<file path="config.mk">
export PLATFORM = asap7
export DESIGN_NAME = ps2_key_tracker_flat
export DESIGN_NICKNAME = d
export VERILOG_FILES = /design/src/rtl/ps2_key_tracker_if.sv /design/src/rtl/ps2_key_tracker.sv /design/src/flat_wrapper.sv
export SDC_FILE = /design/constraint.sdc
export NUM_CORES = 1
export LEC_CHECK = 0
export BUFFER_PORTS_ARGS = -buffer_cell BUFx2_ASAP7_75t_R
export CORE_ASPECT_RATIO = 1.25
export CORE_MARGIN = 2.5
export CORE_UTILIZATION = 30
export CORNER = BC
export CTS_BUF_LIST = BUFx4_ASAP7_75t_R BUFx8_ASAP7_75t_R BUFx16f_ASAP7_75t_R
export CTS_CLUSTER_DIAMETER = 30
export DETAILED_ROUTE_END_ITERATION = 8
export SYNTH_ARGS = -nofsm -noshare
export SYNTH_HDL_FRONTEND = slang
export SYNTH_SLANG_ARGS = --single-unit
</file>
<file path="constraint.sdc">
# times in ps, capacitances in fF
create_clock -name clk -period 940 [get_ports clk]
set_input_delay 188 -clock clk [delete_from_list [all_inputs] [get_ports clk]]
set_output_delay 188 -clock clk [all_outputs]
set_load 0.5 [all_outputs]
</file>
<file path="src/rtl/ps2_key_tracker_if.sv">
// Key event stream between the PS/2 tracker and its consumer.
// The tracker drives the FIFO head; the consumer pops with evt_rd.
interface ps2_key_tracker_if #(
  parameter int W = 4
) ();
  logic         evt_valid;
  logic [W-1:0] evt_data;
  logic         evt_rd;

  modport master (
    output evt_valid,
    output evt_data,
    input  evt_rd
  );

  modport slave (
    input  evt_valid,
    input  evt_data,
    output evt_rd
  );
endinterface

</file>
<file path="src/rtl/ps2_key_tracker.sv">
// PS/2 keyboard receiver with E0/F0 prefix decode, a pressed-key
// bitmap for programmable scan codes and a press/release event FIFO.
module ps2_key_tracker #(
  parameter int NUM_KEYS    = 6,
  parameter int FILTER_LEN  = 8,
  parameter int FIFO_DEPTH  = 4,
  parameter int TIMEOUT_CYC = 50000
) (
  input  logic                  clk,
  input  logic                  rst,
  input  logic                  ps2c,
  input  logic                  ps2d,
  input  logic [9*NUM_KEYS-1:0] key_codes,
  output logic [NUM_KEYS-1:0]   key_down,
  ps2_key_tracker_if.master     evt,
  output logic [7:0]            rx_byte,
  output logic                  rx_byte_vld,
  output logic                  frame_err,
  output logic                  overflow
);

  localparam int IDX_W = (NUM_KEYS > 1) ? $clog2(NUM_KEYS) : 1;
  localparam int EW    = IDX_W + 1;
  localparam int AW    = $clog2(FIFO_DEPTH);
  localparam int FW    = $clog2(FILTER_LEN);
  localparam int TW    = $clog2(TIMEOUT_CYC + 1);

  typedef enum logic [1:0] {
    S_IDLE,
    S_DATA,
    S_PAR,
    S_STOP
  } rx_state_t;

  logic          r_c_s1, r_c_s2;
  logic          r_d_s1, r_d_s2;
  logic [FW-1:0] r_fcnt;
  logic          r_cf, r_cf_d;
  logic          w_fall;

  rx_state_t     r_state, w_state_n;
  logic [7:0]    r_shift, w_shift_n;
  logic [2:0]    r_bcnt, w_bcnt_n;
  logic          r_par, w_par_n;
  logic [TW-1:0] r_tcnt, w_tcnt_n;
  logic          w_good, w_err;

  logic [7:0]    r_rx_byte;
  logic          r_rx_vld;
  logic          r_ferr;

  logic                r_ext, r_brk;
  logic [NUM_KEYS-1:0] r_key_down;
  logic [8:0]          w_code;
  logic                w_is_pfx;
  logic                w_dec;
  logic [NUM_KEYS-1:0] w_match;
  logic [NUM_KEYS-1:0] w_chg;
  logic                w_push;
  logic [IDX_W-1:0]    w_idx;

  logic [EW-1:0] r_mem [FIFO_DEPTH];
  logic [AW-1:0] r_wp, r_rp;
  logic [AW:0]   r_cnt;
  logic          r_ovf;
  logic          w_full, w_pop, w_wr;

  // Two-flop synchronisers; PS/2 lines idle high.
  always_ff @(posedge clk or posedge rst) begin
    if (rst) begin
      r_c_s1 <= 1'b1;
      r_c_s2 <= 1'b1;
      r_d_s1 <= 1'b1;
      r_d_s2 <= 1'b1;
    end else begin
      r_c_s1 <= ps2c;
      r_c_s2 <= r_c_s1;
      r_d_s1 <= ps2d;
      r_d_s2 <= r_d_s1;
    end
  end

  // Clock glitch filter: follow ps2c only after FILTER_LEN stable samples.
  always_ff @(posedge clk or posedge rst) begin
    if (rst) begin
      r_fcnt <= '0;
      r_cf   <= 1'b1;
      r_cf_d <= 1'b1;
    end else begin
      r_cf_d <= r_cf;
      if (r_c_s2 == r_cf) begin
        r_fcnt <= '0;
      end else if (r_fcnt == FW'(FILTER_LEN - 1)) begin
        r_cf   <= r_c_s2;
        r_fcnt <= '0;
      end else begin
        r_fcnt <= r_fcnt + 1'b1;
      end
    end
  end

  assign w_fall = r_cf_d & ~r_cf;

  // Frame receiver next-state, bit capture and timeout.
  always_comb begin
    w_state_n = r_state;
    w_shift_n = r_shift;
    w_bcnt_n  = r_bcnt;
    w_par_n   = r_par;
    w_good    = 1'b0;
    w_err     = 1'b0;
    if (r_state == S_IDLE || w_fall)
      w_tcnt_n = '0;
    else
      w_tcnt_n = r_tcnt + 1'b1;
    unique case (r_state)
      S_IDLE: begin
        if (w_fall && !r_d_s2) begin
          w_state_n = S_DATA;
          w_bcnt_n  = '0;
        end
      end
      S_DATA: begin
        if (w_fall) begin
          w_shift_n = {r_d_s2, r_shift[7:1]};
          w_bcnt_n  = r_bcnt + 1'b1;
          if (r_bcnt == 3'd7)
            w_state_n = S_PAR;
        end
      end
      S_PAR: begin
        if (w_fall) begin
          w_par_n   = r_d_s2;
          w_state_n = S_STOP;
        end
      end
      S_STOP: begin
        if (w_fall) begin
          w_state_n = S_IDLE;
          if (r_d_s2 && (^r_shift ^ r_par))
            w_good = 1'b1;
          else
            w_err = 1'b1;
        end
      end
      default: w_state_n = S_IDLE;
    endcase
    if (r_state != S_IDLE && !w_fall &&
        r_tcnt == TW'(TIMEOUT_CYC - 1)) begin
      w_state_n = S_IDLE;
      w_err     = 1'b1;
      w_tcnt_n  = '0;
    end
  end

  // Receiver state and the registered byte/error pulses.
  always_ff @(posedge clk or posedge rst) begin
    if (rst) begin
      r_state   <= S_IDLE;
      r_shift   <= '0;
      r_bcnt    <= '0;
      r_par     <= 1'b0;
      r_tcnt    <= '0;
      r_rx_byte <= '0;
      r_rx_vld  <= 1'b0;
      r_ferr    <= 1'b0;
    end else begin
      r_state  <= w_state_n;
      r_shift  <= w_shift_n;
      r_bcnt   <= w_bcnt_n;
      r_par    <= w_par_n;
      r_tcnt   <= w_tcnt_n;
      r_rx_vld <= w_good;
      r_ferr   <= w_err;
      if (w_good)
        r_rx_byte <= r_shift;
    end
  end

  // Match the received code against the key table; pick the pushed key.
  always_comb begin
    w_code   = {r_ext, r_rx_byte};
    w_is_pfx = (r_rx_byte == 8'hE0) || (r_rx_byte == 8'hF0);
    w_dec    = r_rx_vld && !w_is_pfx;
    w_match  = '0;
    w_chg    = '0;
    w_push   = 1'b0;
    w_idx    = '0;
    for (int i = 0; i < NUM_KEYS; i++) begin
      w_match[i] = (key_codes[9*i +: 9] == w_code);
      w_chg[i]   = w_dec && w_match[i] && (r_key_down[i] == r_brk);
    end
    for (int i = NUM_KEYS - 1; i >= 0; i--) begin
      if (w_chg[i]) begin
        w_push = 1'b1;
        w_idx  = IDX_W'(i);
      end
    end
  end

  // Prefix flags and the live pressed bitmap.
  always_ff @(posedge clk or posedge rst) begin
    if (rst) begin
      r_ext      <= 1'b0;
      r_brk      <= 1'b0;
      r_key_down <= '0;
    end else if (r_ferr) begin
      r_ext <= 1'b0;
      r_brk <= 1'b0;
    end else if (r_rx_vld) begin
      if (r_rx_byte == 8'hE0) begin
        r_ext <= 1'b1;
      end else if (r_rx_byte == 8'hF0) begin
        r_brk <= 1'b1;
      end else begin
        r_ext <= 1'b0;
        r_brk <= 1'b0;
        for (int i = 0; i < NUM_KEYS; i++)
          if (w_match[i])
            r_key_down[i] <= ~r_brk;
      end
    end
  end

  assign w_full = (r_cnt == (AW+1)'(FIFO_DEPTH));
  assign w_pop  = evt.evt_rd && (r_cnt != '0);
  assign w_wr   = w_push && (!w_full || w_pop);

  // Event FIFO; a push on a full FIFO is accepted only alongside a pop.
  always_ff @(posedge clk or posedge rst) begin
    if (rst) begin
      for (int i = 0; i < FIFO_DEPTH; i++)
        r_mem[i] <= '0;
      r_wp  <= '0;
      r_rp  <= '0;
      r_cnt <= '0;
      r_ovf <= 1'b0;
    end else begin
      if (w_wr) begin
        r_mem[r_wp] <= {r_brk, w_idx};
        r_wp        <= r_wp + 1'b1;
      end
      if (w_pop)
        r_rp <= r_rp + 1'b1;
      r_cnt <= r_cnt + (AW+1)'(w_wr) - (AW+1)'(w_pop);
      if (w_push && w_full && !w_pop)
        r_ovf <= 1'b1;
    end
  end

  assign key_down      = r_key_down;
  assign evt.evt_valid = (r_cnt != '0);
  assign evt.evt_data  = r_mem[r_rp];
  assign rx_byte       = r_rx_byte;
  assign rx_byte_vld   = r_rx_vld;
  assign frame_err     = r_ferr;
  assign overflow      = r_ovf;

endmodule

</file>
<file path="src/flat_wrapper.sv">
// flat-port wrapper written by rule: the top's interface ports become plain ports
module ps2_key_tracker_flat 
#(
  parameter int NUM_KEYS    = 6,
  parameter int FILTER_LEN  = 8,
  parameter int FIFO_DEPTH  = 4,
  parameter int TIMEOUT_CYC = 50000
)
  (clk, rst, ps2c, ps2d, key_codes, key_down, rx_byte, rx_byte_vld, frame_err, overflow, evt_evt_valid, evt_evt_data, evt_evt_rd);
  ps2_key_tracker_if #(.W((3)+1)) evt_i ();
  input  logic clk;
  input  logic rst;
  input  logic ps2c;
  input  logic ps2d;
  input  logic [9*NUM_KEYS-1:0] key_codes;
  output logic [NUM_KEYS-1:0] key_down;
  output logic [7:0] rx_byte;
  output logic rx_byte_vld;
  output logic frame_err;
  output logic overflow;
  output wire logic [$bits(evt_i.evt_valid)-1:0] evt_evt_valid;
  output wire logic [$bits(evt_i.evt_data)-1:0] evt_evt_data;
  input wire logic [$bits(evt_i.evt_rd)-1:0] evt_evt_rd;
  assign evt_evt_valid = evt_i.evt_valid;
  assign evt_evt_data = evt_i.evt_data;
  assign evt_i.evt_rd = evt_evt_rd;
  ps2_key_tracker #(.NUM_KEYS(NUM_KEYS), .FILTER_LEN(FILTER_LEN), .FIFO_DEPTH(FIFO_DEPTH), .TIMEOUT_CYC(TIMEOUT_CYC)) u_core (.clk(clk), .rst(rst), .ps2c(ps2c), .ps2d(ps2d), .key_codes(key_codes), .key_down(key_down), .evt(evt_i), .rx_byte(rx_byte), .rx_byte_vld(rx_byte_vld), .frame_err(frame_err), .overflow(overflow));
endmodule
</file>
# After elaboration in Yosys (flattened, before gate mapping)
# Index checks and enable logic that the tools add are counted.
[totals] ff_bits=81 out_inout_bits=22
[classes] n_addsub=7 n_lt_le_gt_ge=3 eq_ne=31 muxes=47 bitwise_logic=10 reduce_logical=49
[op_table] operator="9-bit == test" count=6
[op_table] operator="5-bit AND reduction" count=7
[op_table] operator="16-bit 2-to-1 mux" count=2
[op_table] operator="3-bit 2-to-1 mux" count=10
[op_table] operator="1-bit logical AND" count=22
[op_table] operator="1-bit 2-to-1 mux" count=21
[op_table] operator="16-bit by 1-bit adder with 16-bit output (second input constant)" count=1
[op_table] operator="16-bit bitwise mux" count=1
[op_table] operator="16-bit == test (second input constant)" count=1
[op_table] operator="8-bit == test (second input constant)" count=2
[op_table] operator="3-bit by 1-bit inequality test with 1-bit output (second input constant)" count=5
[op_table] operator="2-bit 2-to-1 mux" count=6
[op_table] operator="4-bit 2-to-1 mux" count=3
[op_table] operator="2-bit AND reduction" count=5
[op_table] operator="3-bit == test (second input constant)" count=3
[op_table] operator="4-bit binary-select mux with 2-bit select" count=1
[op_table] operator="4-bit demux with 2-bit select" count=1
[op_table] operator="2-bit one-hot mux with 4 select lines" count=1
[op_table] operator="8-bit parity" count=1
[op_table] operator="1-bit == test" count=7
[op_table] operator="3-bit by 1-bit adder with 3-bit output (second input constant)" count=2
[op_table] operator="3-bit greater-or-equal comparator (second input constant)" count=2
[op_table] operator="1-bit NOT" count=6
[op_table] operator="2-bit NOT with 3-bit output" count=2
[op_table] operator="18 further kinds" count=29

# Logic depth before layout (Yosys ltp)
# Gate-level depths: netlist of run 1.
[depth] ltp_word=15 ltp_mapped=12 ltp_nobuf=9

# Least setup slack after synthesis of run 1
# No wires, ideal clock.
[synth_timing] kind="input port to flip-flop" start="in key_codes[41]" end="reg u_core.r_cnt[2]" t_arrival_ps=414.2 required_time_ps=925.3 setup_slack_ps=511.1 path_stages=11 n_path_buf=2 cell_sequence="XNOR2x2 OR5x1 OR5x1 AO31x2 AND3x1 BUFx6f BUFx12f NOR2x1 FAx1 XNOR2x2 XNOR2x2"
[synth_via] elab_chain_len=11
[synth_rtl] element="start, declared" line="flat_wrapper.sv:15" text="input logic [9*NUM_KEYS-1:0] key_codes;"
[synth_rtl] element="9-bit == test" line="ps2_key_tracker.sv:190" text="w_match[i] = (key_codes[9*i +: 9] == w_code);"
[synth_rtl] element="1-bit logical AND (2 in series)" line="ps2_key_tracker.sv:191" text="w_chg[i] = w_dec && w_match[i] && (r_key_down[i] == r_brk);"
[synth_rtl] element="1-bit 2-to-1 mux (5 in series)" line="ps2_key_tracker.sv:194" text="if (w_chg[i]) begin"
[synth_rtl] element="1-bit logical AND" line="ps2_key_tracker.sv:227" text="assign w_wr = w_push && (!w_full || w_pop);"
[synth_rtl] element="3-bit by 1-bit adder with 3-bit output" line="ps2_key_tracker.sv:245" text="r_cnt <= r_cnt + (AW+1)'(w_wr) - (AW+1)'(w_pop);"
[synth_rtl] element="3-bit by 1-bit subtractor with 3-bit output" line="ps2_key_tracker.sv:245"
[synth_rtl] element="end signal, assigned" line="ps2_key_tracker.sv:245"
[synth_rtl] element="end, declared" line="ps2_key_tracker.sv:64" text="logic [AW:0] r_cnt;"
# No other way between the ends.
# A chain may end at the register's enable or synchronous reset.

# Final worst setup path of run 1
# Same ends and word-level chain as after synthesis.

==> results of run 1 <==
[state kept, by name (all words and copies together), names as in the netlist, 2 cells and up]
name,cells
u_core.r_cnt,3
u_core.r_state,2
u_core.key_down,6
u_core.r_wp,2
u_core.r_rp,2
u_core.r_mem,16
u_core.r_tcnt,16
u_core.r_fcnt,3
u_core.r_bcnt,3
u_core.rx_byte,8
u_core.r_shift,8
[worst reg2reg max path: cells and delay by family (launching register included)]
family / cells / stage delay (ps)
flops: 1 / 78
xor+xnor: 2 / 49
buf+inv: 1 / 24
fa+ha+maj: 1 / 24
simple gates: 4 / 166
compound gates: 1 / 36
[cells by family (layout without fill, tap and decap cells)]
| group | Yosys count | count (layout) | synth area share |
|---|---|---|---|
| compound gates | 110 | 110 | 0.165 |
| buf+inv | 75 | 152 | 0.0586 |
| flops | 81 | 81 | 0.403 |
| xor+xnor | 65 | 65 | 0.138 |
| other cells | 1 | 81 | 0.000575 |
| fa+ha+maj | 1 | 1 | 0.00268 |
| simple gates | 189 | 189 | 0.231 |
[power by group]
group          switching (uW)  leakage (uW)  internal (uW)
registers                71.0       0.00896            139
logic                     100        0.0372            170
clock network            45.8       0.00110           30.5
[metal layers]
metal  GRT usage  share of wire  vias to the layer above
M7             0              0                        -
M6             0              0                        0
M5        0.0238          0.065                        0
M4        0.0229           0.10                       62
M3        0.0918           0.48                      252
M2        0.0968           0.35                     2904
M1             -              -                     1987
[worst paths after layout]
kind                       cells past startpoint              start                end  slack [ps]
setup / recovery                              10      key_codes[41]    u_core.r_cnt[2]         508
hold / removal                                 1      u_core.r_d_s1      u_core.r_d_s2          31
setup reg to reg                               9  u_core.rx_byte[3]    u_core.r_cnt[2]         550
hold reg to reg                                1      u_core.r_d_s1      u_core.r_d_s2          31
max in group asynchronous                      3                rst      u_core.r_cf_d         665
min in group asynchronous                      2                rst  u_core.rx_byte[7]         165
[stage by stage]
stage / std cells / setup WS [ps] / cell area [um^2] / hold slack [ps]
final: 809 / 508 / 88.8 / 31.1
after global routing: 809 / 504 / 88.8 / 32.5
after CTS: 809 / 513 / 88.8 / 31.2
after detailed placement: 794 / 461 / 87.3 / 31.2
after global placement: 794 / 464 / 87.3 / 31.1
after floorplan: 602 / 511 / 79.6 / 30.8
[synthesized netlist by cell type (all sizes together), types with 4 or more instances]
cell       instances
XNOR2             43
AND4              10
OR2               11
BUF               19
OR3               30
NOR2              22
XOR2              22
DFFASRHQN         81
AOI22              4
OA21              29
INV               56
OR5               13
OR4               10
AO22               4
NAND2             39
OA211             10
AND3              23
AND2              25
AOI21             21
OAI22              4
AO21              22
OAI21              9
[layout make-up]
type                            instances  area [um^2]  share of cell area
Clock buffer                           10         1.09              0.0123
Sequential cell                        81         30.7               0.346
Clock inverter                          5        0.379             0.00427
Timing Repair Buffer                   81         5.92              0.0667
Inverter                               56         2.46              0.0278
Multi-Input combinational cell        365         40.9               0.461
Tie cell                               81         3.54              0.0399
Tap cell                              130         3.79              0.0427
==> results.json, run 1 <==
{
  "clkTransAtPathRegs_ps": 18,
  "power.leakage_uw": 0.0473,
  "portBuffers": 80,
  "path_class": "in2reg",
  "diodes": 0,
  "via_per_inst": 6.43,
  "p_total_uw": 557,
  "yosysTopAreaCellShare": 0.403,
  "finalWirelength_um": 1750,
  "post-route-util": 0.356,
  "mappedNetlistArea_um2": 76.1,
  "fp.dieArea_um2": 439,
  "path_buf_inv": 1,
  "htree_levels": 3,
  "maxSlewHeadroom": 0.533,
  "num_io_pins": 81,
  "setup_viol": 0,
  "coreArea_um2": 249,
  "fill_cells": 1219,
  "cts.sinks": 81,
  "place.gp.congestion": 0.557,
  "ys_top_cells_by_area": "DFFASRHQNx1, XNOR2x2, XOR2x2",
  "setup_tns_ps": 0,
  "clock_path_buffers": 2,
  "cts_root_buffer": "BUFx4",
  "grt_max_degree": 47,
  "gr-usage-all-layers": 0.0479,
  "synth-seq-cells": 81,
  "initial_core_util": 0.305,
  "cts_setup_buffers": 0,
  "skew_ps": 3.31,
  "fmaxAchievable_mhz": 2310,
  "synth.distinct_cells": 39,
  "ant_nets": 0,
  "critPathMaxFanout": 19,
  "crit_chain": "BUFx2, XNOR2x2, OR5x1, OR5x1, AO31x2, AND3x1, NOR2x1, FAx1, XNOR2x2, XNOR2x2",
  "rsz0062_at_grt": "no",
  "min_path_type": "reg2reg",
  "drt-initial-drc-count": 92,
  "die-height_um": 22.8,
  "syn_to_final_growth_pct": 16.7,
  "critical_path.top_delay_family": "simple AND/OR/NAND/NOR gates",
  "final_layout_size_suffix_gt1_frac": 0.352,
  "wl_per_cell_um": 2.16,
  "grt_pass1_vias": 4766,
  "status": "finished, final reports clean",
  "avgSynthCellArea_um2": 0.146,
  "wl_m4_um": 175,
  "min_period_ps": 432,
  "rows": 65,
  "vdd_drop_max_v": 0.00216,
  "drt-m2-wl_um": 616,
  "slowest_delay_ps": 55,
  "critical-path-slowest-cell": "AND3x1",
  "gr-total-overflow": 0,
  "max_slew.worst_pin.slew_ps": 149,
  "clk_latency_ps": 48,
  "hold_violations": 0,
  "m3WireLength_um": 840,
  "fp.dieW_um": 19.2,
  "critPathCaptureType": "flip-flop",
  "most-common-layout-cells": "DFFASRHQNx1, TIEHIx1, BUFx2",
  "async_flop_share": 1.00,
  "cts_buffers": 9,
  "crit_path_start_kind": "primary input",
  "p_per_area_mw_per_mm2": 6270,
  "drc": 0,
  "period_share": 0.460,
  "final_max_slew_viol_count": 0,
  "firstDrtPassIters": 3,
  "yosysSeqAreaShare": 0.403,
  "synthCells": 522,
  "nets": 735,
  "cp.arrival_ps": 467,
  "crit_required_ps": 975,
  "vias": 5205,
  "cts_resized": 0,
  "synth_top_cell_by_area": "DFFASRHQNx1",
  "grt_pass1_wl_um": 2620,
  "cpMostUsedCell": "XNOR2x2",
  "synth_ff_type": "DFFASRHQNx1",
  "yosys_warnings": 1,
  "cts_tree": "built",
  "cts_hold_buffers": 0,
  "dp_hpwl_um": 1420,
  "maxCapViolations": 0
}
No activity file was read; power rests on OpenSTA's default activity.
==> run 2: changes to the inputs <==
ABC_AREA = 1   (was unset)
clock period = 415 ps   (was 940 ps; I/O delays follow)
==> run 2 against run 1 <==
Against the previous run:
- combinational power up 60%
- non-clock buffer count up 3
- largest power group unchanged
- flip-flop and latch count unchanged
- design area up 11%
==> results.json, run 2 <==
{
  "status": "finished, final reports clean",
  "rows": 68,
  "cts_resized": 0,
  "fmaxAchievable_mhz": 3090,
  "cts.sinks": 81,
  "yosysTopAreaCellShare": 0.362,
  "period_share": 0.779,
  "vdd_drop_max_v": 0.00255,
  "die-height_um": 23.8,
  "max_slew.worst_pin.slew_ps": 107,
  "num_io_pins": 81,
  "rsz0062_at_grt": "no",
  "final_layout_size_suffix_gt1_frac": 0.298,
  "min_path_type": "in2reg",
  "finalWirelength_um": 1710,
  "p_int_uw": 543,
  "fp.dieArea_um2": 476,
  "cts_tree": "built",
  "path_class": "reg2reg",
  "clockPowerShare": 0.183,
  "critPathCaptureType": "flip-flop",
  "r2r-end": "u_core.r_cnt[2]",
  "fin_area_um2": 98.2,
  "clock_path_buffers": 2,
  "sequentialPowerShare": 0.347,
  "drt-initial-drc-count": 63,
  "critPathMaxFanout": 10,
  "diodes": 0,
  "cts_setup_buffers": 0,
  "synth_ff_type": "DFFASRHQNx1",
  "wl_per_cell_um": 1.87,
  "cts_buffers": 9,
  "gr-usage-all-layers": 0.0441,
  "firstDrtPassIters": 3,
  "syn_to_final_growth_pct": 15.9,
  "nets": 834,
  "synth_commonest_cells": "INVx1, DFFASRHQNx1, NAND2x1, NOR2x1, XOR2x2",
  "vias": 5356,
  "skew_ps": 4.01,
  "crit_path_start_kind": "flip-flop",
  "ant_nets": 0,
  "drc": 0,
  "ys_top_cells_by_area": "DFFASRHQNx1, XOR2x2, NAND2x1",
  "final_max_slew_viol_count": 0,
  "ff2ff_path_depth": 12,
  "place.gp.congestion": 0.529,
  "final_common_cell": "INVx1",
  "hold_violations": 0,
  "power.switching_uw": 378,
  "synth-seq-cells": 81,
  "yosys_warnings": 1,
  "synth.most_common_cell": "INVx1",
  "setup_tns_ps": 0,
  "htree_levels": 3,
  "via_per_inst": 5.86,
  "fin_ws_ps": 91.8,
  "crit_required_ps": 452,
  "place_ws_ps": 94.3,
  "cp.arrival_ps": 360,
  "crit_end": "u_core.r_cnt[2]",
  "ff2ff_setup_slack_ps": 92,
  "synthCells": 613,
  "most-common-layout-cells": "INVx1, DFFASRHQNx1, TIEHIx1",
  "coreArea_um2": 275,
  "p_per_area_mw_per_mm2": 9390,
  "synth.distinct_cells": 31,
  "comb_power_share": 0.469,
  "maxSlewHeadroom": 0.666,
  "clkTransAtPathRegs_ps": 20,
  "async_flop_share": 1.00,
  "min_period_ps": 323,
  "setup_viol": 0,
  "swShare": 0.410,
  "grt_pass1_wl_um": 2710,
  "initial_core_util": 0.308,
  "mappedNetlistArea_um2": 84.7,
  "portBuffers": 80,
  "grt_max_degree": 37,
  "power.leakage_uw": 0.0517,
  "gr-total-overflow": 0,
  "place_area_um2": 96.7,
  "cts_hold_buffers": 0,
  "cts_root_buffer": "BUFx4",
  "reg_top3": "u_core.r_mem: 16 flops, u_core.r_tcnt: 16 flops",
  "synth_top_cell_by_area": "DFFASRHQNx1",
  "fp.dieW_um": 20.0,
  "yosysSeqAreaShare": 0.362,
  "reg2reg_from": "u_core.rx_byte[4]",
  "clk_latency_ps": 49,
  "cp-startpoint": "u_core.rx_byte[4]",
  "dp_hpwl_um": 1450,
  "post-route-util": 0.357,
  "avgSynthCellArea_um2": 0.138,
  "maxCapViolations": 0,
  "grt_pass1_vias": 5204
}
## run 2: cell type report
class,instances,area [um^2]
well taps,136,3.97
fillers,1391,176
repair buffers,84,6.18
clock inverters,5,0.394
tie cells,81,3.54
clock buffers,10,1.02
inverters,100,4.49
multi-input cells,417,47.9
flip-flops and latches,81,30.7
## run 2: routing by layer
layer  wire (um)  vias up  track usage
M2           603     2905       0.0877
M1             -     2162            -
M7             0        -            0
M3           817      197       0.0874
M4           126       76       0.0181
M6             0        8            0
M5           161        8       0.0228
## run 2: how the worst min path moves through the flow
stage,from,end,slack [ps],depth (start not counted)
final,ps2c,u_core.r_c_s1,31,1
after global routing,ps2c,u_core.r_c_s1,27,1
after CTS,ps2c,u_core.r_c_s1,29,1
after detailed placement,u_core.r_c_s1,u_core.r_c_s2,32,1
after global placement,u_core.r_d_s1,u_core.r_d_s2,32,1
after floorplan,u_core.r_c_s1,u_core.r_c_s2,31,1
## run 2: worst max-delay path: stages (launching register included)
cell,delay (ps)
DFFASRHQNx1,79
NOR2x1,23
NAND2x1,11
OAI21x1,17
NOR2x2,21
NAND3x1,22
NOR2x1,11
NOR2x1,20
AOI21x1,15
AND2x2,20
FAx1,16
XOR2x2,30
XOR2x2,23
## run 2: per-stage QoR
step                cells  hold slack [ps]  total power (uW)
floorplan             693             30.8               703
global placement      899             32.3               762
detailed placement    899             32.0               764
CTS                   914             29.4               932
global route          914             27.4               963
finish                914             30.8               922
## run 2: cells by family (layout without fill, tap and decap cells)
logic type	after synthesis	in the layout	share of synthesized area
other cells	1	81	0.000516
buf+inv	114	199	0.0721
fa+ha+maj	1	1	0.00241
xor+xnor	80	80	0.151
simple gates	224	224	0.273
flops	81	81	0.362
compound gates	112	112	0.138
## run 2: power groups by stage
stage                     logic (uW)  clock network, uW  registers [uW]
final                            433                169             320
after global routing             456                182             325
after CTS                        438                173             321
after detailed placement         437                  0             327
after global placement           435                  0             327
after floorplan                  402                  0             302
==> run 3: changes to the inputs <==
clock period = 321 ps   (was 415 ps; I/O delays follow)
==> run 3 against run 2 <==
Against the previous run:
- worst setup slack got worse by 79 ps
- count of clock-buffer cells in the layout unchanged
- global-route usage up 0.17 points
- largest power group unchanged
- critical endpoint unchanged
- cell count rose by 1.6%
- largest cell class unchanged
- flip-flop and latch count did not move
==> results.json, run 3 (synthesis results as in run 2) <==
{
  "min_path_type": "in2reg",
  "cts_hold_buffers": 0,
  "ant_nets": 0,
  "crit_path_start_kind": "flip-flop",
  "cp.arrival_ps": 344,
  "max_slew.worst_pin.slew_ps": 79.0,
  "setup_viol": 0,
  "coreArea_um2": 275,
  "critPathMaxFanout": 6,
  "firstDrtPassIters": 3,
  "grt_pass1_vias": 5317,
  "gr-total-overflow": 0,
  "cts.sinks": 81,
  "num_io_pins": 81,
  "period_share": 0.960,
  "status": "finished, final reports clean",
  "cts_setup_buffers": 0,
  "initial_core_util": 0.308,
  "grt_max_degree": 50,
  "fmaxAchievable_mhz": 3250,
  "cts_buffers": 9,
  "cts_resized": 0,
  "clk_latency_ps": 49,
  "grt_pass1_wl_um": 2790,
  "crit_required_ps": 357,
  "min_period_ps": 308,
  "finalWirelength_um": 1770,
  "via_per_inst": 5.93,
  "cts_root_buffer": "BUFx4",
  "critPathCaptureType": "flip-flop",
  "path_class": "reg2reg",
  "syn_to_final_growth_pct": 17.7,
  "vdd_drop_max_v": 0.00438,
  "dp_hpwl_um": 1480,
  "hold_violations": 0,
  "post-route-util": 0.363,
  "clkTransAtPathRegs_ps": 21,
  "setup_tns_ps": 0,
  "clock_path_buffers": 2,
  "portBuffers": 80,
  "m3WireLength_um": 860,
  "drc": 0,
  "most-common-layout-cells": "INVx1, DFFASRHQNx1, TIEHIx1",
  "worst_hold_slack_ps": 11.2,
  "rsz0062_at_grt": "no",
  "p_per_area_mw_per_mm2": 12100,
  "vias": 5508,
  "drt-initial-drc-count": 69,
  "die-height_um": 23.8,
  "placed_cells": 913,
  "fp.dieArea_um2": 476,
  "wl_m4_um": 117,
  "wl_per_cell_um": 1.91,
  "reg_top3": "u_core.r_mem: 16 flops, u_core.r_tcnt: 16 flops",
  "layout.cells.non_filler": 929,
  "rows": 68,
  "place.gp.congestion": 0.516,
  "skew_ps": 3.75,
  "power.leakage_uw": 0.0542,
  "p_total_uw": 1210,
  "drt-m2-wl_um": 639,
  "maxSlewHeadroom": 0.753,
  "gr-usage-all-layers": 0.0458,
  "htree_levels": 3,
  "maxCapViolations": 0,
  "fp.dieW_um": 20.0,
  "final_common_cell": "INVx1",
  "final_layout_size_suffix_gt1_frac": 0.311,
  "final_max_slew_viol_count": 0,
  "nets": 848,
  "diodes": 0,
  "cts_tree": "built"
}
## run 3: cell count changes in the layout (fill, tap and decap cells not counted), sizes merged
cell and delta:
INV +1, BUF +14
## run 3: final timing paths
check / cells after the start / slack (ps) / end / from
worst max-delay path: 13 / 13 / u_core.r_cnt[2] / u_core.rx_byte[7]
worst min-delay path: 1 / 11 / u_core.r_d_s1 / ps2d
worst max register to register: 13 / 13 / u_core.r_cnt[2] / u_core.rx_byte[7]
worst min register to register: 1 / 31 / u_core.r_d_s2 / u_core.r_d_s1
max in group asynchronous: 3 / 223 / u_core.r_cf / rst
min in group asynchronous: 2 / 24 / u_core.r_tcnt[9] / rst
## run 3: where the power goes
part           internal [uW]  switching [uW]
logic                    287             284
registers                337            71.9
clock network           86.3             145
total                    710             501
## run 3: per-stage QoR
| step | area [um^2] | setup slack, ps |
|---|---|---|
| after floorplan | 88.2 | 4.89 |
| after global placement | 98.1 | 19.7 |
| after detailed placement | 98.1 | 17.3 |
| after CTS | 99.7 | 12.1 |
| after global routing | 99.7 | 2.74 |
| final | 99.7 | 13.0 |
## run 3: critical path, stage by stage, from the launching register on
cell and delay, ps:
DFFASRHQNx1 64, NOR2x2 20, INVx3 8, NOR2x2 8, AND2x2 17, NOR2x2 17, NAND3x1 22, NOR2x1 11
NOR2x1 20, AOI21x1 14, AND2x2 19, FAx1 16, XOR2x2 30, XOR2x2 23
## run 3: layer usage
| metal | global-route usage | share of wire |
|---|---|---|
| M4 | 0.0181 | 0.066 |
| M2 | 0.0909 | 0.36 |
| M3 | 0.0923 | 0.49 |
| M5 | 0.0224 | 0.087 |
| M6 | 0 | 0 |
| M7 | 0 | 0 |
## run 3: cell type report
class | instances | area (um^2)
tap | 136 | 3.97
sequential | 81 | 30.7
fill | 1382 | 175
timing repair buffer | 98 | 7.58
multi-input combinational | 417 | 47.9
inverter | 100 | 4.49
clock inverter | 6 | 0.510
tie | 81 | 3.54
clock buffer | 10 | 1.02
